The PDK used here is IHP SG13G2 with a modified .lib file: the timing, capacitance and power values were changed, while the .lef, .gds and wire RC files are unchanged. All results below are for the modified .lib, and differ from what the original PDK gives.

--- config.mk ---
export PLATFORM = ihp-sg13g2
export DESIGN_NAME = alu_cmd_feeder
export DESIGN_NICKNAME = d
export VERILOG_FILES = /design/src/rtl/alu_cmd_feeder.sv
export SDC_FILE = /design/constraint.sdc
export NUM_CORES = 1
export LEC_CHECK = 0
export BUFFER_PORTS_ARGS = -buffer_cell sg13g2_buf_2
export CAP_MARGIN = 0
export CORE_MARGIN = 20
export CORE_UTILIZATION = 25
export CTS_CLUSTER_SIZE = 7
export DETAILED_ROUTE_END_ITERATION = 10
export LIB_FILES = /design/modified/sg13g2_stdcell_typ_1p20V_25C.lib
export PLACE_DENSITY = 0.4
export SLEW_MARGIN = 5
export SYNTH_ARGS = -nofsm -noshare
export SYNTH_HDL_FRONTEND = slang
export SYNTH_SLANG_ARGS = --single-unit
--- constraint.sdc ---
create_clock -name i_clk -period 1.9 [get_ports i_clk]
set_input_delay 0.285 -clock i_clk [delete_from_list [all_inputs] [get_ports i_clk]]
set_output_delay 0.285 -clock i_clk [all_outputs]
set_load 0.05 [all_outputs]
--- src/rtl/alu_cmd_feeder.sv ---
`default_nettype none
// ============================================================================
// alu_cmd_feeder : command FIFO and issue stage feeding alu_top, with a
//                  result-valid tracker aligned to the ALU pipeline latency.
// Revision: 1.0
// ============================================================================
module alu_cmd_feeder #(
  parameter int BITS  = 8,
  parameter int DEPTH = 4,
  parameter int LAT   = 2
) (
  input  logic                       i_clk,
  input  logic                       i_rst,
  input  logic                       i_valid,
  output logic                       o_ready,
  input  logic [4:0]                 i_sel_op,
  input  logic [BITS-1:0]            i_op_a,
  input  logic [BITS-1:0]            i_op_b,
  input  logic                       i_stall,
  output logic [4:0]                 o_sel_op,
  output logic [BITS-1:0]            o_op_a,
  output logic [BITS-1:0]            o_op_b,
  output logic                       o_issue,
  output logic                       o_res_valid,
  output logic [$clog2(DEPTH+1)-1:0] o_count,
  output logic                       o_full,
  output logic                       o_empty
);

  localparam int PW = $clog2(DEPTH);
  localparam int CW = $clog2(DEPTH+1);

  logic [4:0]      mem_op_q [DEPTH];
  logic [BITS-1:0] mem_a_q  [DEPTH];
  logic [BITS-1:0] mem_b_q  [DEPTH];

  logic [PW-1:0]   wr_ptr_q, wr_ptr_d;
  logic [PW-1:0]   rd_ptr_q, rd_ptr_d;
  logic [CW-1:0]   count_q,  count_d;
  logic [4:0]      sel_op_q, sel_op_d;
  logic [BITS-1:0] op_a_q,   op_a_d;
  logic [BITS-1:0] op_b_q,   op_b_d;
  logic            issue_q,  issue_d;
  logic [LAT-1:0]  res_sr_q, res_sr_d;

  logic w_full, w_empty, w_push, w_pop;

  assign w_full  = (count_q == CW'(DEPTH));
  assign w_empty = (count_q == '0);
  // Pop only sees entries committed on earlier edges, so a push into an
  // empty FIFO cannot be issued on the same edge.
  assign w_push  = i_valid && !w_full;
  assign w_pop   = !w_empty && !i_stall;

  always_comb begin
    wr_ptr_d = wr_ptr_q;
    rd_ptr_d = rd_ptr_q;
    count_d  = count_q;
    sel_op_d = sel_op_q;
    op_a_d   = op_a_q;
    op_b_d   = op_b_q;
    issue_d  = 1'b0;
    if (w_push) wr_ptr_d = wr_ptr_q + PW'(1);
    if (w_pop) begin
      rd_ptr_d = rd_ptr_q + PW'(1);
      sel_op_d = mem_op_q[rd_ptr_q];
      op_a_d   = mem_a_q[rd_ptr_q];
      op_b_d   = mem_b_q[rd_ptr_q];
      issue_d  = 1'b1;
    end
    if (w_push && !w_pop)      count_d = count_q + CW'(1);
    else if (!w_push && w_pop) count_d = count_q - CW'(1);
  end

  generate
    if (LAT == 1) begin : g_sr_single
      assign res_sr_d = w_pop;
    end else begin : g_sr_multi
      assign res_sr_d = {res_sr_q[LAT-2:0], w_pop};
    end
  endgenerate

  always_ff @(posedge i_clk) begin
    if (i_rst) begin
      wr_ptr_q <= '0;
      rd_ptr_q <= '0;
      count_q  <= '0;
      sel_op_q <= '0;
      op_a_q   <= '0;
      op_b_q   <= '0;
      issue_q  <= 1'b0;
      res_sr_q <= '0;
    end else begin
      wr_ptr_q <= wr_ptr_d;
      rd_ptr_q <= rd_ptr_d;
      count_q  <= count_d;
      sel_op_q <= sel_op_d;
      op_a_q   <= op_a_d;
      op_b_q   <= op_b_d;
      issue_q  <= issue_d;
      res_sr_q <= res_sr_d;
    end
  end

  // Storage needs no reset: nothing reads an entry before it is written.
  always_ff @(posedge i_clk) begin
    if (!i_rst && w_push) begin
      mem_op_q[wr_ptr_q] <= i_sel_op;
      mem_a_q[wr_ptr_q]  <= i_op_a;
      mem_b_q[wr_ptr_q]  <= i_op_b;
    end
  end

  assign o_ready     = !w_full;
  assign o_full      = w_full;
  assign o_empty     = w_empty;
  assign o_count     = count_q;
  assign o_sel_op    = sel_op_q;
  assign o_op_a      = op_a_q;
  assign o_op_b      = op_b_q;
  assign o_issue     = issue_q;
  assign o_res_valid = res_sr_q[LAT-1];

endmodule
`default_nettype wire

--- ihp-sg13g2_excerpts/config.mk ---
# From ihp-sg13g2/config.mk (excerpt)
# A value set with ?= is a default, which the design's own settings replace.
export DONT_USE_CELLS += \
sg13g2_lgcp_1 \
sg13g2_sighold \
sg13g2_slgcp_1 \
sg13g2_dfrbp_2
export CORE_MARGIN ?= 17.5
export PLACE_DENSITY ?= 0.65
export MIN_ROUTING_LAYER    ?= Metal2
export MAX_ROUTING_LAYER    ?= Metal5
--- ihp-sg13g2_excerpts/tech.lef ---
# From ihp-sg13g2/lef/sg13g2_tech.lef (excerpt)
LAYER Metal2
  TYPE ROUTING ;
  DIRECTION VERTICAL ;
  PITCH 0.48 ;
  WIDTH 0.20 ;
END Metal2
LAYER Metal3
  TYPE ROUTING ;
  DIRECTION HORIZONTAL ;
  PITCH 0.42 ;
  WIDTH 0.20 ;
END Metal3
LAYER Metal4
  TYPE ROUTING ;
  DIRECTION VERTICAL ;
  PITCH 0.48 ;
  WIDTH 0.20 ;
END Metal4
LAYER Metal5
  TYPE ROUTING ;
  DIRECTION HORIZONTAL ;
  PITCH 0.42 ;
  WIDTH 0.20 ;
END Metal5
# From ihp-sg13g2/lef/sg13g2_stdcell.lef (excerpt)
SITE CoreSite
  CLASS CORE ;
  SIZE 0.48 BY 3.78 ;
END CoreSite
--- ihp-sg13g2_excerpts/setRC.tcl ---
# From ihp-sg13g2/setRC.tcl (excerpt)
# kohm/um and pF/um, for estimates until the routed wires are extracted.
set_layer_rc -layer Metal2 -resistance 2.53519E-03 -capacitance 1.69121E-04
set_layer_rc -layer Metal3 -resistance 1.54329E-03 -capacitance 1.82832E-04
set_layer_rc -layer Metal4 -resistance 6.31424E-04 -capacitance 1.66454E-04
set_layer_rc -layer Metal5 -resistance 6.84051E-04 -capacitance 8.57431E-05
set_wire_rc -signal -resistance 2.07259E-03 -capacitance 1.73072E-04
set_wire_rc -clock -resistance 2.48603E-03 -capacitance 1.44812E-04
--- ihp-sg13g2_excerpts/modified/cells.lib ---
/* modified .lib: these are not the original PDK's values */
/* An excerpt, not the whole library; the values are the modified ones that the flow read. It holds,
   for a selection of cell families, the type with the most total area after synthesis. Some cells
   of the worst setup path after synthesis are included. Delay tables are given for some arcs of
   that path, cut to the rows and columns near its slews and loads. Where several tables fit an
   arc's edges, the slowest sets its delay; tables that set no delay on this path are left out.
   Further tables are examples, with their first few index points only. Everything else is left out.
   */
/* /design/modified/sg13g2_stdcell_typ_1p20V_25C.lib (modified) */
library (sg13g2_stdcell_typ_1p20V_25C) {
  delay_model : table_lookup;
  capacitive_load_unit (1,pf);
  leakage_power_unit : "1pW";
  time_unit : "1ns";
  voltage_unit : "1V";
  nom_voltage : 1.2;
  power_lut_template (POWER_7x7ds1) {
    variable_1 : input_transition_time;
    variable_2 : total_output_net_capacitance;
  }
  lu_table_template (TIMING_DELAY_7x7ds1) {
    variable_1 : input_net_transition;
    variable_2 : total_output_net_capacitance;
  }
  power_lut_template (passive_POWER_7x1ds1) {
    variable_1 : input_transition_time;
  }
  cell (sg13g2_a21o_1) {
    area : 12.7008;
    cell_leakage_power : 107.641;
    pin (X) {
      direction : "output";
      function : "((A1*A2)+B1)";
      timing () {
        related_pin : "A2";
        timing_sense : positive_unate;
        timing_type : combinational;
        when : "!B1";
        cell_rise (TIMING_DELAY_7x7ds1) {
          index_1 ("0.0186, 0.0966");
          index_2 ("0.001, 0.0234, 0.039");
          values ( \
            "0.0846909, 0.155278, 0.199183", \
            "0.117911, 0.188922, 0.232824" \
          );
        }
      }
      internal_power () {
        related_pin : "B1";
        rise_power (POWER_7x7ds1) {
          index_1 ("0.0186, 0.0966");
          index_2 ("0.001, 0.0234, 0.039");
          values ( \
            "0.0071852, 0.00766362, 0.00766527", \
            "0.00677589, 0.00718192, 0.00733608" \
          );
        }
      }
    }
    pin (A1) {
      direction : "input";
      capacitance : 0.0026904;
    }
    pin (A2) {
      direction : "input";
      capacitance : 0.00277927;
    }
    pin (B1) {
      direction : "input";
      capacitance : 0.00260531;
    }
  }
  cell (sg13g2_and2_1) {
    area : 9.072;
    cell_leakage_power : 67.4289;
    pin (X) {
      direction : "output";
      function : "(A*B)";
      timing () {
        related_pin : "A";
        timing_sense : positive_unate;
        timing_type : combinational;
        cell_rise (TIMING_DELAY_7x7ds1) {
          index_1 ("0.0186, 0.0966");
          index_2 ("0.001, 0.0234, 0.039");
          values ( \
            "0.0404415, 0.0824, 0.109059", \
            "0.0600772, 0.102629, 0.129242" \
          );
        }
      }
    }
    pin (A) {
      direction : "input";
      capacitance : 0.00200862;
    }
    pin (B) {
      direction : "input";
      capacitance : 0.00200353;
    }
  }
  cell (sg13g2_buf_16) {
    area : 45.36;
    pin (X) {
      direction : "output";
      function : "A";
      timing () {
        related_pin : "A";
        timing_sense : positive_unate;
        timing_type : combinational;
        cell_fall (TIMING_DELAY_7x7ds1) {
          index_1 ("0.174, 0.3294");
          index_2 ("0.001, 0.3744, 0.624");
          values ( \
            "0.0960544, 0.14978, 0.177333", \
            "0.12344, 0.180893, 0.208519" \
          );
        }
      }
    }
    pin (A) {
      direction : "input";
      capacitance : 0.0131284;
    }
  }
  cell (sg13g2_buf_4) {
    area : 14.5152;
    pin (X) {
      direction : "output";
      function : "A";
      timing () {
        related_pin : "A";
        timing_sense : positive_unate;
        timing_type : combinational;
        cell_rise (TIMING_DELAY_7x7ds1) {
          index_1 ("0.0186, 0.0966");
          index_2 ("0.001, 0.0936, 0.156");
          values ( \
            "0.0545643, 0.112783, 0.14668", \
            "0.0866727, 0.145803, 0.179523" \
          );
        }
      }
    }
    pin (A) {
      direction : "input";
      capacitance : 0.00285066;
    }
  }
  cell (sg13g2_buf_8) {
    area : 23.5872;
    cell_leakage_power : 595.713;
    pin (X) {
      direction : "output";
      function : "A";
    }
    pin (A) {
      direction : "input";
      capacitance : 0.00659565;
    }
  }
  cell (sg13g2_dfrbpq_1) {
    area : 48.9888;
    cell_leakage_power : 408.413;
    pin (Q) {
      direction : "output";
      function : "IQ";
      timing () {
        related_pin : "CLK";
        timing_sense : non_unate;
        timing_type : rising_edge;
        cell_fall (TIMING_DELAY_7x7ds1) {
          index_1 ("0.0186, 0.0966, 0.174");
          index_2 ("0.039, 0.0648");
          values ( \
            "0.238856, 0.294842", \
            "0.275971, 0.331927", \
            "0.300683, 0.356621" \
          );
        }
      }
    }
    pin (CLK) {
      direction : "input";
      capacitance : 0.00221574;
      internal_power () {
        rise_power (passive_POWER_7x1ds1) {
          index_1 ("0.0186, 0.0966, 0.174");
          values ( \
            "0.012041, 0.0116199, 0.0116487" \
          );
        }
      }
    }
    pin (D) {
      direction : "input";
      capacitance : 0.0011357;
    }
    pin (RESET_B) {
      direction : "input";
      capacitance : 0.00406933;
    }
    ff (IQ,IQN) {
      clear : "RESET_B'";
      clocked_on : "CLK";
      next_state : "D";
    }
  }
  cell (sg13g2_inv_1) {
    area : 5.4432;
    cell_leakage_power : 63.0032;
    pin (Y) {
      direction : "output";
      function : "!(A)";
      timing () {
        related_pin : "A";
        timing_sense : negative_unate;
        timing_type : combinational;
        cell_rise (TIMING_DELAY_7x7ds1) {
          index_1 ("0.0186, 0.0966, 0.174");
          index_2 ("0.001, 0.0234");
          values ( \
            "0.01748, 0.0721624", \
            "0.0338584, 0.108272", \
            "0.0420404, 0.136876" \
          );
        }
      }
    }
    pin (A) {
      direction : "input";
      capacitance : 0.00209324;
    }
  }
  cell (sg13g2_mux2_1) {
    area : 18.144;
    cell_leakage_power : 246.339;
    pin (X) {
      direction : "output";
      function : "(!S*A0)+(S*A1)";
      timing () {
        related_pin : "A0";
        timing_sense : positive_unate;
        timing_type : combinational;
        cell_rise (TIMING_DELAY_7x7ds1) {
          index_1 ("0.0186, 0.0966, 0.174");
          index_2 ("0.001, 0.0234");
          values ( \
            "0.0513233, 0.0972002", \
            "0.0743939, 0.120487", \
            "0.0900933, 0.136767" \
          );
        }
      }
      internal_power () {
        related_pin : "S";
        rise_power (POWER_7x7ds1) {
          index_1 ("0.0186, 0.0966");
          index_2 ("0.001, 0.0234");
          values ( \
            "0.00880447, 0.00917365", \
            "0.00871587, 0.00906633" \
          );
        }
      }
    }
    pin (A0) {
      direction : "input";
      capacitance : 0.00272494;
    }
    pin (A1) {
      direction : "input";
      capacitance : 0.00282692;
    }
    pin (S) {
      direction : "input";
      capacitance : 0.0049493;
    }
  }
  cell (sg13g2_nand2b_2) {
    area : 14.5152;
    cell_leakage_power : 155.947;
    pin (Y) {
      direction : "output";
      function : "!(!A_N*B)";
      timing () {
        related_pin : "A_N";
        timing_sense : positive_unate;
        timing_type : combinational;
        cell_rise (TIMING_DELAY_7x7ds1) {
          index_1 ("0.0186, 0.0966");
          index_2 ("0.001, 0.0468, 0.078");
          values ( \
            "0.0549993, 0.110346, 0.145613", \
            "0.0869243, 0.14278, 0.178065" \
          );
        }
      }
    }
    pin (A_N) {
      direction : "input";
      capacitance : 0.00171575;
    }
    pin (B) {
      direction : "input";
      capacitance : 0.00438021;
    }
  }
  cell (sg13g2_nor2_2) {
    area : 10.8864;
    pin (Y) {
      direction : "output";
      function : "!(A+B)";
      timing () {
        related_pin : "B";
        timing_sense : negative_unate;
        timing_type : combinational;
        cell_rise (TIMING_DELAY_7x7ds1) {
          index_1 ("0.0186, 0.0966");
          index_2 ("0.001, 0.0234");
          values ( \
            "0.0242275, 0.0774674", \
            "0.0402362, 0.103929" \
          );
        }
      }
    }
    pin (A) {
      direction : "input";
      capacitance : 0.00493282;
    }
    pin (B) {
      direction : "input";
      capacitance : 0.00476367;
    }
  }
  cell (sg13g2_nor3_2) {
    area : 16.3296;
    pin (Y) {
      direction : "output";
      function : "!(A+B+C)";
      timing () {
        related_pin : "B";
        timing_sense : negative_unate;
        timing_type : combinational;
        cell_rise (TIMING_DELAY_7x7ds1) {
          index_1 ("0.0186, 0.0966");
          index_2 ("0.0468, 0.078, 0.1296");
          values ( \
            "0.210128, 0.317183, 0.494015", \
            "0.232821, 0.340298, 0.517524" \
          );
        }
      }
    }
    pin (A) {
      direction : "input";
      capacitance : 0.00489574;
    }
    pin (B) {
      direction : "input";
      capacitance : 0.00488903;
    }
    pin (C) {
      direction : "input";
      capacitance : 0.00473607;
    }
  }
  cell (sg13g2_nor4_2) {
    area : 21.7728;
    cell_leakage_power : 183.572;
    pin (Y) {
      direction : "output";
      function : "!(A+B+C+D)";
    }
    pin (A) {
      direction : "input";
      capacitance : 0.00489505;
    }
    pin (B) {
      direction : "input";
      capacitance : 0.00485959;
    }
    pin (C) {
      direction : "input";
      capacitance : 0.00482125;
    }
    pin (D) {
      direction : "input";
      capacitance : 0.00470387;
    }
  }
  cell (sg13g2_o21ai_1) {
    area : 9.072;
    cell_leakage_power : 65.8528;
    pin (Y) {
      direction : "output";
      function : "!((A1+A2)*B1)";
      timing () {
        related_pin : "A1";
        timing_sense : negative_unate;
        timing_type : combinational;
        cell_rise (TIMING_DELAY_7x7ds1) {
          index_1 ("0.0186, 0.0966");
          index_2 ("0.001, 0.0234, 0.039");
          values ( \
            "0.0574837, 0.192319, 0.284646", \
            "0.0819995, 0.220188, 0.312758" \
          );
        }
      }
    }
    pin (A1) {
      direction : "input";
      capacitance : 0.00357384;
    }
    pin (A2) {
      direction : "input";
      capacitance : 0.00354104;
    }
    pin (B1) {
      direction : "input";
      capacitance : 0.00340221;
    }
  }
  cell (sg13g2_or3_2) {
    area : 14.5152;
    cell_leakage_power : 165.273;
    pin (X) {
      direction : "output";
      function : "(A+B+C)";
      timing () {
        related_pin : "A";
        timing_sense : positive_unate;
        timing_type : combinational;
        cell_rise (TIMING_DELAY_7x7ds1) {
          index_1 ("0.0186, 0.0966");
          index_2 ("0.001, 0.0468");
          values ( \
            "0.0580856, 0.115538", \
            "0.0922311, 0.150235" \
          );
        }
      }
    }
    pin (A) {
      direction : "input";
      capacitance : 0.00245641;
    }
    pin (B) {
      direction : "input";
      capacitance : 0.00239546;
    }
    pin (C) {
      direction : "input";
      capacitance : 0.00227687;
    }
  }
  cell (sg13g2_tiehi) {
    area : 7.2576;
    cell_leakage_power : 30.1944;
    pin (L_HI) {
      direction : "output";
      function : "1";
    }
  }
  cell (sg13g2_xnor2_1) {
    area : 14.5152;
    cell_leakage_power : 194.767;
    pin (Y) {
      direction : "output";
      function : "!(A^B)";
      timing () {
        related_pin : "A";
        timing_sense : non_unate;
        timing_type : combinational;
        cell_rise (TIMING_DELAY_7x7ds1) {
          index_1 ("0.0186, 0.0966, 0.174");
          index_2 ("0.001, 0.0234");
          values ( \
            "0.0310058, 0.106257", \
            "0.0467045, 0.124592", \
            "0.0564569, 0.140429" \
          );
        }
      }
    }
    pin (A) {
      direction : "input";
      capacitance : 0.00466609;
    }
    pin (B) {
      direction : "input";
      capacitance : 0.0042233;
    }
  }
}
# results with the modified .lib
== Use of the excerpt's cells after synthesis ==
{| class="wikitable"
|+ Instances and area
! cell type !! count !! area of all instances (sq um)
|-
| dfrbpq_1 || 114 || 5584.7
|-
| mux2_1 || 82 || 1487.8
|-
| a21o_1 || 21 || 266.7
|-
| buf_8 || 11 || 259.5
|-
| and2_1 || 21 || 190.5
|-
| nor4_2 || 3 || 65.3
|-
| buf_4 || 4 || 58.1
|-
| xnor2_1 || 4 || 58.1
|-
| o21ai_1 || 6 || 54.4
|-
| buf_16 || 1 || 45.4
|-
| nor2_2 || 3 || 32.7
|-
| nor3_2 || 2 || 32.7
|-
| nand2b_2 || 2 || 29.0
|-
| or3_2 || 2 || 29.0
|-
| inv_1 || 4 || 21.8
|-
| tiehi || 1 || 7.3
|-
| types not in the excerpt (12) || 52 || 1086.8
|-
| total || 333 || 9309.7
|}

== Cell delays on the worst setup path before layout ==
Ideal clock, no wire load.

* Path kind: flip-flop to flip-flop
* Clock arrival at the launching flip-flop: 0.0000 ns

{| class="wikitable"
|+ Arc by arc
! cell type !! pins !! edge in and out !! slew at the input (ns) !! load capacitance (pF) !! cell delay (ns)
|-
| dfrbpq_1 || CLK->Q || rise->fall || 0.0000 || 0.0629 || 0.2819
|-
| buf_16 || A->X || fall->fall || 0.1924 || 0.0176 || 0.1017
|-
| nor3_2 || B->Y || fall->rise || 0.0206 || 0.0623 || 0.2639
|-
| nor2_2 || B->Y || rise->fall || 0.3241 || 0.0145 || 0.0888
|-
| nor2_2 || B->Y || fall->rise || 0.0663 || 0.0088 || 0.0547
|-
| buf_4 || A->X || rise->rise || 0.0482 || 0.0282 || 0.0840
|-
| a21o_1 || A2->X || rise->rise || 0.0354 || 0.0011 || 0.0922
|}

* Data arrival time: 0.9672 ns
* Required time: 1.7844 ns
* Slack: 0.8173 ns

# results with the modified .lib
==> summary.md <==
The run gives 890 nW as the static leakage. The logs give 54,300 µm² for the area of the die and 0 for the hold-fix buffer count after cts. The final standard cell utilization of the core is 0.328, and the cell total after placement is 496.

The fraction of layout cells with a size suffix above 1 was 0.209. By area the synthesized netlist is led by sg13g2_dfrbpq_1 60%, sg13g2_mux2_1 16%, sg13g2_mux4_1 8.6%, sg13g2_a21o_1 2.9%, sg13g2_buf_8 2.8%. The detailed-routing wirelength on Metal2 is 8500 µm. TritonCTS built the clock tree. In this run the critical register-to-register path is launched from o_count[0]. The run gives 0 as the antenna diode count. The run finished, with violations left.

The routed design uses 55 µm of Metal4 wire. The first TritonRoute pass finished after 4 iterations. The initial DRC count is 94. The layout has 2,307 filler cells. The number of cells on the worst reg-to-reg path is 5. The max-fanout violation count is 1. Data on the critical path is required at its endpoint by 2.03 ns. The global placer's final weighted congestion is 0.478, and the highest clock rate is 0.846 GHz. Class of the tightest hold or removal check: input pin to register. The run gives 4780 µV as the worst voltage drop across the vdd grid. Synthesis inferred 114 register bits.

The tools report the synthesized area as 9310 µm². The overall power of the completed layout was 7.92 mW; the combined global-route utilization of all metal layers was 0.0427. The critical-path cell with the highest stage delay was sg13g2_buf_1.

The worst setup path is captured at a register. In this run the horizontal extent of the chip is 233 µm. The worst setup path endpoint was mem_b_q[3][3]. The clock tree synthesis step divided the H-tree into 5 levels. The worst register-to-register path ends at mem_b_q[3][3]. Detailed-route vias per instance: 5.34. The cell family contributing the most delay on the critical path is simple AND/OR/NAND/NOR gates. The number of nets in the layout was 572; the total cell area at the placement stage was 10,300 µm². The number of remaining DRC errors is 0, and the via count of the first global-routing pass is 3,469. The post-layout instance count excluding filler cells came out at 559.

The final period utilization is 0.622, and the count of pins over their slew limit is 0. Placeable core area: 36,400 µm². Detailed placement ended at an HPWL of 11,900 µm. The highest cell delay on the worst timing path is 0.24 ns, and the number of endpoints failing setup at the final stage is 0. The worst setup path is launched from a register. The pin slew with the least headroom to its limit was 0.349 ns. The logs give 0.600 for the register area share after synthesis and 0 for the well tap count. The routed length per placed instance was 29.5 µm; the maximum fanout along the worst path was 8.

The run gives 0 as the total congestion overflow. The highest layer touched by signal routing is Metal4. CTS placed an instance of sg13g2_buf_8 at the clock tree root. The count of different cell masters after synthesis came out at 28.

The Yosys warning count was 1. Walking the worst path, the cells encountered are nand2b_2, nor2_2, or4_1, buf_1, mux2_1. For the count of buffers added by post-CTS timing repair for setup, the log shows 0. The logs give 2,983 for the count of vias placed by the detailed router and 50 for the number of rows in the core area. Clock latency on the worst-skew pair, taken at its later pin, is 0.24 ns. The area growth from synthesis to layout works out to 28.0%.

Entering global routing, the biggest net connects 17 pins. The count of nets left with antenna violations once routing finished came out at 0. For this block, the routed nets add up to 16,500 µm of wire.

The slack of the worst reg-to-reg path is 0.72 ns. The top cell type's share of synthesized area was 0.600; the number of resized instances in the post-cts repair step was 0. The number of hold violations in the final report was 0; the number of buffers on the longest clock path was 3.

The largest total area in the synthesized netlist belongs to sg13g2_dfrbpq_1. The clock sink total is 114. The finished cells cover 11,900 µm². The cell count after synthesis came out at 333. The floorplan die height works out to 233 µm. The final critical path time including I/O delays and setup works out to 1.18 ns.

Setup repair after global routing left no endpoint under its margin. The power density relative to cell area works out to 664 nW/µm². The library cells used most frequently in the layout, excluding fill and tap cells, are 114 x sg13g2_dfrbpq_1, 114 x sg13g2_tiehi, 82 x sg13g2_mux2_1.

The average cell area after synthesis works out to 28.0 µm². The count of cell instances traversed by the critical path is 5, and the final total negative setup slack is 0 ns. The category of the critical setup timing path is register to register. The clock transition at the register clock pins on the worst setup and hold paths after CTS is 0.02 ns, and the relative slew slack is 0.861. The combined buffer and inverter count along the critical path is 1. The wire length on Metal3 came out at 7910 µm. The first global-routing pass estimated 25,500 µm of wire.

The starting density of the core is 0.256. CTS buffer count: 49. The total of max-cap violations was 0; the count of buffers inserted at the top-level ports was 53. Registers take 5580 µm². The final reports fail on max-fanout violations. The beginning of the critical path was o_count[0]. STA puts the critical path data arrival time at 1.31 ns. The number of antenna violations at the first check in global routing is 0, and the top-level I/O count is 54. For this run, the leading register cell type out of synthesis is sg13g2_dfrbpq_1.

The multi-input combinational cells in the finished layout cover a total of 3250 µm². The run gives 0.00389 ns as the clock tree skew after final layout.
layout make-up:
class                           count  share of cell area
Multi-Input combinational cell    187               0.272
Inverter                            4             0.00183
Clock buffer                       49               0.126
Sequential cell                   114               0.469
Tie cell                          114              0.0694
Timing Repair Buffer               77              0.0551
Clock inverter                     14             0.00639
metrics by stage:
stage,hold slack [ns],worst slack [ns]
after floorplan,0.256,0.817
after detailed placement,0.259,0.659
after global routing,0.146,0.595
final,0.168,0.719
after CTS,0.151,0.665
after global placement,0.263,0.671
where the power goes:
part	switching (mW)	internal (mW)	total [mW]
logic	0.294	0.458	0.752
clock network	0.811	1.78	2.59
registers	0.191	4.39	4.58
total	1.30	6.62	7.92
cell families (layout without fill, tap and decap cells):
family	after synthesis	after routing	synth area share
AND/OR/NAND/NOR	49	49	0.0559
other	1	114	0.000780
XOR/XNOR	4	4	0.00624
AO/OA/AOI/OAI	29	29	0.0364
multiplexers	105	105	0.250
flip-flops	114	114	0.600
buffers and inverters	31	144	0.0507
cells in the mapped netlist, types with 4 or more instances:
library cell / instances
sg13g2_dfrbpq_1: 114
sg13g2_mux2_1: 82
sg13g2_a21o_1: 21
sg13g2_and2_1: 21
sg13g2_mux4_1: 21
sg13g2_buf_8: 11
sg13g2_buf_1: 7
sg13g2_o21ai_1: 6
sg13g2_buf_2: 4
sg13g2_buf_4: 4
sg13g2_inv_1: 4
sg13g2_nor2_1: 4
sg13g2_xnor2_1: 4
sequential cells by signal, summed over array words and instances, names as in the netlist:
name	flops
o_op_b	8
o_op_a	8
rd_ptr_q	2
wr_ptr_q	2
o_sel_op	5
o_count	3
res_sr_q	2
mem_b_q	32
mem_op_q	20
mem_a_q	32
layer usage:
metal	up-vias	track usage
Metal5	-	0
Metal1	1649	-
Metal4	0	0
Metal2	1328	0.0980
Metal3	6	0.0750
how the worst min path moves through the flow:
stage                        from       endpoint  slack [ns]  depth (start not counted)
floorplan           mem_b_q[1][0]  mem_b_q[1][0]        0.26                          1
global placement      res_sr_q[0]    res_sr_q[1]        0.26                          1
detailed placement    res_sr_q[0]    res_sr_q[1]        0.26                          1
CTS                         i_rst     o_count[0]        0.15                          2
global route                i_rst     o_count[0]        0.15                          2
finish                      i_rst    res_sr_q[1]        0.17                          2
Note: power is estimated with default switching activity, not from simulation.
